--- src/rtl/rf_ctx_ctrl_pkg.sv ---
// Shared constants for the register-file context controller: RF write codes,
// sequencer state encoding and the default context-area base address.
package rf_ctx_ctrl_pkg;

  localparam logic [1:0] RF_WRITE_NONE = 2'b00;
  localparam logic [1:0] RF_WRITE_LOW  = 2'b01;
  localparam logic [1:0] RF_WRITE_HIGH = 2'b10;
  localparam logic [1:0] RF_WRITE_FULL = 2'b11;

  localparam logic [15:0] CTX_BASE_DEFAULT = 16'hFF00;

  typedef enum logic [1:0] {
    IDLE    = 2'd0,
    SAVE    = 2'd1,
    RESTORE = 2'd2,
    DONE    = 2'd3
  } ctx_state_e;

  // Context slot address; wraps at 16 bits
  function automatic logic [15:0] ctx_addr(input logic [15:0] base, input logic [2:0] idx);
    return base + {13'b0, idx};
  endfunction

endpackage

--- src/rtl/rf_ctx_ctrl_if.sv ---
// Req/ack memory port between the context controller and the data-memory arbiter.
interface rf_ctx_ctrl_if;
  logic        mem_req;
  logic        mem_we;
  logic [15:0] mem_addr;
  logic [15:0] mem_wdata;
  logic [15:0] mem_rdata;
  logic        mem_ack;

  modport master (
    output mem_req, mem_we, mem_addr, mem_wdata,
    input  mem_rdata, mem_ack
  );

  modport slave (
    input  mem_req, mem_we, mem_addr, mem_wdata,
    output mem_rdata, mem_ack
  );
endinterface

--- src/rtl/rf_ctx_ctrl.sv ---
// Interrupt context save/restore sequencer and RF port arbiter.
// state   | meaning
// IDLE    | core owns the RF ports, waiting for save_req/restore_req
// SAVE    | copying r[idx] to CTX_BASE+idx, core stalled
// RESTORE | copying CTX_BASE+idx into r[idx], core stalled
// DONE    | one-cycle ctx_done pulse before handing the RF back
module rf_ctx_ctrl
  import rf_ctx_ctrl_pkg::*;
#(
  parameter int          NREGS    = 8,
  parameter logic [15:0] CTX_BASE = CTX_BASE_DEFAULT
) (
  input  logic                 clk,
  input  logic                 rst_n,
  input  logic [2:0]           core_addr_a,
  input  logic [2:0]           core_addr_b,
  input  logic [15:0]          core_din,
  input  logic [1:0]           core_write,
  output logic                 core_stall,
  input  logic                 save_req,
  input  logic                 restore_req,
  output logic                 ctx_done,
  output logic [2:0]           rf_addr_a,
  output logic [2:0]           rf_addr_b,
  output logic [15:0]          rf_din,
  output logic [1:0]           rf_write,
  input  logic [15:0]          rf_dout_a,
  rf_ctx_ctrl_if.master        mem
);

  localparam logic [2:0] LAST_IDX = 3'(NREGS - 1);

  ctx_state_e state_q, state_d;
  logic [2:0] idx_q, idx_d;

  always_ff @(posedge clk) begin
    if (!rst_n) begin
      state_q <= IDLE;
      idx_q   <= 3'd0;
    end else begin
      state_q <= state_d;
      idx_q   <= idx_d;
    end
  end

  always_comb begin
    state_d       = state_q;
    idx_d         = idx_q;
    core_stall    = 1'b1;
    ctx_done      = 1'b0;
    rf_addr_a     = core_addr_a;
    rf_addr_b     = core_addr_b;
    rf_din        = core_din;
    rf_write      = core_write;
    mem.mem_req   = 1'b0;
    mem.mem_we    = 1'b0;
    mem.mem_addr  = ctx_addr(CTX_BASE, idx_q);
    mem.mem_wdata = 16'h0000;

    unique case (state_q)
      IDLE: begin
        core_stall = 1'b0;
        idx_d      = 3'd0;
        if (save_req)         state_d = SAVE;
        else if (restore_req) state_d = RESTORE;
      end
      SAVE: begin
        rf_addr_a     = idx_q;
        rf_write      = RF_WRITE_NONE;
        mem.mem_req   = 1'b1;
        mem.mem_we    = 1'b1;
        mem.mem_wdata = rf_dout_a;
        if (mem.mem_ack) begin
          if (idx_q == LAST_IDX) begin
            state_d = DONE;
            idx_d   = 3'd0;
          end else begin
            idx_d = idx_q + 3'd1;
          end
        end
      end
      RESTORE: begin
        rf_addr_a   = idx_q;
        rf_write    = RF_WRITE_NONE;
        mem.mem_req = 1'b1;
        // RF is only written in the cycle the read data is valid
        if (mem.mem_ack) begin
          rf_din   = mem.mem_rdata;
          rf_write = RF_WRITE_FULL;
          if (idx_q == LAST_IDX) begin
            state_d = DONE;
            idx_d   = 3'd0;
          end else begin
            idx_d = idx_q + 3'd1;
          end
        end
      end
      DONE: begin
        ctx_done = 1'b1;
        rf_write = RF_WRITE_NONE;
        state_d  = IDLE;
      end
      default: state_d = IDLE;
    endcase
  end

endmodule

--- src/flat_wrapper.sv ---
// flat-port wrapper written by rule: the top's interface ports become plain ports
module rf_ctx_ctrl_flat import rf_ctx_ctrl_pkg::*;
#(
  parameter int          NREGS    = 8,
  parameter logic [15:0] CTX_BASE = CTX_BASE_DEFAULT
)
  (clk, rst_n, core_addr_a, core_addr_b, core_din, core_write, core_stall, save_req, restore_req, ctx_done, rf_addr_a, rf_addr_b, rf_din, rf_write, rf_dout_a, mem_mem_req, mem_mem_we, mem_mem_addr, mem_mem_wdata, mem_mem_rdata, mem_mem_ack);
  rf_ctx_ctrl_if mem_i ();
  input  logic clk;
  input  logic rst_n;
  input  logic [2:0] core_addr_a;
  input  logic [2:0] core_addr_b;
  input  logic [15:0] core_din;
  input  logic [1:0] core_write;
  output logic core_stall;
  input  logic save_req;
  input  logic restore_req;
  output logic ctx_done;
  output logic [2:0] rf_addr_a;
  output logic [2:0] rf_addr_b;
  output logic [15:0] rf_din;
  output logic [1:0] rf_write;
  input  logic [15:0] rf_dout_a;
  output wire logic [$bits(mem_i.mem_req)-1:0] mem_mem_req;
  output wire logic [$bits(mem_i.mem_we)-1:0] mem_mem_we;
  output wire logic [$bits(mem_i.mem_addr)-1:0] mem_mem_addr;
  output wire logic [$bits(mem_i.mem_wdata)-1:0] mem_mem_wdata;
  input wire logic [$bits(mem_i.mem_rdata)-1:0] mem_mem_rdata;
  input wire logic [$bits(mem_i.mem_ack)-1:0] mem_mem_ack;
  assign mem_mem_req = mem_i.mem_req;
  assign mem_mem_we = mem_i.mem_we;
  assign mem_mem_addr = mem_i.mem_addr;
  assign mem_mem_wdata = mem_i.mem_wdata;
  assign mem_i.mem_rdata = mem_mem_rdata;
  assign mem_i.mem_ack = mem_mem_ack;
  rf_ctx_ctrl #(.NREGS(NREGS), .CTX_BASE(CTX_BASE)) u_core (.clk(clk), .rst_n(rst_n), .core_addr_a(core_addr_a), .core_addr_b(core_addr_b), .core_din(core_din), .core_write(core_write), .core_stall(core_stall), .save_req(save_req), .restore_req(restore_req), .ctx_done(ctx_done), .rf_addr_a(rf_addr_a), .rf_addr_b(rf_addr_b), .rf_din(rf_din), .rf_write(rf_write), .rf_dout_a(rf_dout_a), .mem(mem_i));
endmodule
--- config.mk ---
export PLATFORM = asap7
export DESIGN_NAME = rf_ctx_ctrl_flat
export DESIGN_NICKNAME = d
export VERILOG_FILES = /design/src/rtl/rf_ctx_ctrl_pkg.sv /design/src/rtl/rf_ctx_ctrl_if.sv /design/src/rtl/rf_ctx_ctrl.sv /design/src/flat_wrapper.sv
export SDC_FILE = /design/constraint.sdc
export NUM_CORES = 1
export LEC_CHECK = 0
export BUFFER_PORTS_ARGS = -buffer_cell BUFx2_ASAP7_75t_R
export CAP_MARGIN = 15
export CORE_ASPECT_RATIO = 0.6
export CORE_UTILIZATION = 31
export CORNER = TC
export DETAILED_ROUTE_END_ITERATION = 12
export PLACE_DENSITY = 0.79
export SETUP_SLACK_MARGIN = 15.0
export SYNTH_ARGS = -nofsm -noshare
export SYNTH_HDL_FRONTEND = slang
export SYNTH_SLANG_ARGS = --single-unit
export TNS_END_PERCENT = 50
--- constraint.sdc ---
# times in ps, capacitances in fF
create_clock -name clk -period 195 [get_ports clk]
set_input_delay 39 -clock clk [delete_from_list [all_inputs] [get_ports clk]]
set_output_delay 39 -clock clk [all_outputs]
set_load 0.5 [all_outputs]
---- Yosys cells after proc, flatten, opt, wreduce, memory -nomap -nowiden ----
Index checks and enable logic that the tools add are counted.
word-level totals
  output and inout port bits .............. 60
  bits of input ports ..................... 61
  bits in registers ....................... 5
cells by class
  mux-type cells .......................... 18
  reduce and logical (&&, ||, !) cells .... 6
  add/subtract/negate cells ............... 2
  equality and inequality tests ........... 7
operator list
  kind                    number
  $mux W16                3
  $add A9 B4 Y10 const A  1
  $mux W2                 5
  $mux W3                 3
  $pmux W2 S3             1
  $pmux W3 S2             1
  $eq A2 B2 Y1 const B    2
  $mux W1                 4
  $ne A2 B1 Y1 const B    2
  $pmux W2 S2             1
  $reduce_or A2 Y1        2
  $add A3 B1 Y3 const B   1
  $eq A3 B3 Y1 const B    1
  $ne A3 B3 Y1 const B    1
  $reduce_and A3 Y1       1
  $eq A2 B1 Y1 const B    1
  $logic_not A2 Y1        1
  $reduce_and A2 Y1       1
  $reduce_bool A2 Y1      1

---- Logic depth before layout (Yosys ltp) ----
  depth in word-level cells ............... 4
  mapped depth ............................ 6
  depth with buffers taken out ............ 4

---- Worst setup path before layout ----
No wires, ideal clock.
  path kind ............................... flip-flop to output port
  from .................................... register u_core.state_q[0]
  to ...................................... output rf_din[10]
  required time ........................... 156.0 ps
  arrival ................................. 183.0 ps
  cell stages (with the launch flop) ...... 6
  path buffers ............................ 2
  setup slack ............................. -27.0 ps
  path through ............................ DFFHQNx1 > BUFx12f > INVx4 > OR3x2 > BUFx4f > AO21x1
between the ends
  longest elaborated chain between the ends .. 2
ends and longest elaborated chain
  item                      line                RTL
  start: declaration        rf_ctx_ctrl.sv:33   ctx_state_e state_q, state_d;
  start signal: assignment  rf_ctx_ctrl.sv:41   state_q <= state_d;
  $eq A2 B2 Y1              rf_ctx_ctrl.sv:60   unique case (state_q)
  $mux W16                  rf_ctx_ctrl.sv:60
  end: declaration          flat_wrapper.sv:21  output logic [15:0] rf_din;
Every way passes these cells.

---- Final worst setup path ----
  from .................................... register u_core.state_q[1]
  to ...................................... output rf_addr_a[0]
between the ends
  longest elaborated chain between the ends .. 3
ends and longest elaborated chain
  item                                          line                RTL
  $eq A2 B1 Y1 or $eq A2 B2 Y1 (tied branches)  rf_ctx_ctrl.sv:60
  $reduce_or A2 Y1 (no source line) (*)         -
  $mux W3 (*)                                   rf_ctx_ctrl.sv:60
  end: declaration                              flat_wrapper.sv:19  output logic [2:0] rf_addr_a;
Mark *: on every way between the ends. The rest lies on a longest branch, timed or not.

==> metrics <==
clk_skew 1.47 ps; area of the core 36.2 sq um; Synth-to-Final Area Change 78.5%; Pwr Total 0.175 mW; routed via count 1485; post-synthesis simple-gate area fraction 0.392; M2 WL 137 microns; Final Max Slew Viols 0; dpl hpwl 358 microns; yosys warns 1; post-synthesis sequential area ratio 0.125; Cell Area, Placed 19.8 sq um; DR DRC count 0; largest cells by area after synthesis AND2x2, AO21x1, AND3x1, DFFHQNx1, BUFx2; Avg Inst Size Synth 0.0976 sq um; post-synthesis compound-gate area fraction 0.254; Netlist cell types 26; site row count 17; power density over the cells 8360 mW/mm^2; adder-cell share of the synthesized area 0; Final Worst Setup Slack -64.4 ps; utilization after layout 0.577; gpl congestion 0.534; Num CTS Buffers 3; first drt pass iteration count 2; RSZ-0062 raised after global routing yes; WL M3 151 microns; sw frac 0.316; Max IR drop VDD 1870 uV; io pins 121; Worst Setup SP u_core.state_q[1]; hold endpoint u_core.idx_q[1]; combinational power share 0.610; minimum clock period after layout 259 ps; Crit. End Element output pin; routed wire length 430 microns; reg2reg path depth 5; Hold Startpoint rst_n; clock slew at reported path FFs 14 ps; slowest stage cell, crit path DFFHQNx1; CTS sink cnt 5; post-DR vias/cell 5.65; # nets final 291; status complete, but fails checks; Synth area leader AND2x2; largest family of logic cells by synthesized area simple AND/OR/NAND/NOR gates; Die Footprint 67.1 sq um; highest clock rate 3850 MHz; Final period util 1.33; most common cell after layout, fill and taps aside BUFx2; GR Overflow Total 0; Die Span Y 6.76 microns; final antenna-violating net count 0; Slew @ Worst Pin 58.5 ps; Worst EP required 156 ps; maximum root-to-sink buffer count 2; ANT cells 0; routed length per instance 1.63 microns; Max-Cap Viols 0; data arrival time of the worst path 220 ps; largest net degree at the start of global routing 19; H-tree Lvls 1; worst-path fanout max 8; class of the most critical setup path reg -> out; worst slack, placed -31.2 ps; Initial Util 0.324; critical path startpoint category register; Seq pwr share 0.191; worst rel slew slack 0.817; CP max stage delay 58 ps; Hold Path Class in -> reg; post-synth top area share 0.149; Setup-failing EPs final 44; failing checks negative setup slack; TritonCTS clock tree done; worst path cell trace BUFx3 > XOR2x2 > NAND2x1 > OA21x2 > BUFx3; share of layout cells above drive strength 1 0.677; Post-Syn Area 11.7 sq um; WL M4 72 microns; XOR/XNOR Fraction of Synth Area 0.0137; most used cell, CP BUFx3; vias in the first global route 1532; Clock Tree Root BUFx2; NetSw 0.0552 mW; worst skew pair latency 37 ps; Fin. Hold Viols 0; setup_tns -2101 ps; first-pass GRT wire length 658 microns; Synth Instances 120; worst hold path depth 2; clock share of power 0.199; flops & latches, synth 5; I/O Buffers 101; DIE WIDTH 9.93 microns; Worst R2R Start u_core.state_q[1]; violation count after the first detailed-route iteration 8; reg2reg setup slack -23 ps; Pint 0.119 mW; reg-to-reg endpoint u_core.idx_q[2]; Leakage 20.8 nW; post-route cell area 20.9 sq um; Total GRT Usage 0.0779; most frequent cells in the layout BUFx2, BUFx3, AO21x1; Fill cells 207
[synthesized netlist by cell type]
cell type	number
AND4x1	2
BUFx4f	2
AO21x1	20
AND3x4	1
AND3x1	19
OAI21x1	2
OR3x2	1
OR3x1	2
INVx2	1
NOR2x2	1
INVx1	6
AOI21x1	1
TIEHIx1	1
AND2x2	20
BUFx12f	1
DFFHQNx1	5
OA21x2	5
BUFx2	19
XOR2x2	1
TIELOx1	1
AOI22x1	1
AO21x2	1
BUFx6f	1
NAND2x1	4
AO32x1	1
INVx4	1
[worst max-delay path, delay by kind of cell (launching register included)]
kind,cells,cell delay [ps]
flops,1,58
xor+xnor,1,47
buf+inv,2,46
compound gates,1,18
simple gates,1,12
[area by class of cell]
| type | count | area (sq um) | area share |
|---|---|---|---|
| repair buffers | 115 | 9.03 | 0.432 |
| clock buffers | 4 | 0.292 | 0.0140 |
| tie cells | 13 | 0.569 | 0.0272 |
| flip-flops and latches | 5 | 1.46 | 0.0698 |
| inverters | 8 | 0.467 | 0.0223 |
| well taps | 34 | 0.991 | 0.0475 |
| multi-input cells | 84 | 8.09 | 0.387 |
[registers in the layout, summed over array words and instances (netlist names)]
register,cells
u_core.idx_q,3
u_core.state_q,2
[power by group through the flow]
stage | Clock [mW] | Sequential (mW) | Combinational, mW
3_3_place_gp | 0 | 0.0341 | 0.0981
4_1_cts | 0.0348 | 0.0333 | 0.104
6_report | 0.0348 | 0.0333 | 0.106
3_5_place_dp | 0 | 0.0342 | 0.0989
5_1_grt | 0.0364 | 0.0334 | 0.111
2_1_floorplan | 0 | 0.0345 | 0.0541
[cell families (layout without fill, tap and decap cells)]
family / after synthesis / after routing
compound gates: 31 / 31
xor+xnor: 1 / 1
buf+inv: 31 / 127
flops: 5 / 5
other cells: 2 / 13
simple gates: 50 / 52
[layer usage]
metal / up-vias / GRT usage
M1: 596 / -
M2: 660 / 0.141
M3: 149 / 0.123
M4: 78 / 0.0696
M5: 2 / 0.0571
M6: 0 / 0.000936
M7: - / 0
[through the flow]
step,instances,hold slack (ps)
finish,263,26.7
global route,263,26.0
CTS,263,26.8
detailed placement,257,67.5
global placement,257,67.6
floorplan,131,40.9
[worst max-delay path by stage]
stage                              end  slack, ps  cells after the start
after floorplan             rf_din[10]        -20                      5
after global placement      rf_din[15]        -28                      5
after detailed placement    rf_din[15]        -31                      4
after CTS                 rf_addr_a[0]        -61                      5
after global routing         rf_din[6]        -69                      5
final                     rf_addr_a[0]        -64                      5
[timing repair]
action / CTS / global route
gates cloned: 2 / 0
hold buffers: 0 / 0
resized for setup: 16 / 10
setup buffers: 0 / 0
pin swaps: 2 / 3
endpoints found under the setup margin: 47 / 47
endpoints found under the hold margin: 0 / 0
(Power assumes the default switching activity.)
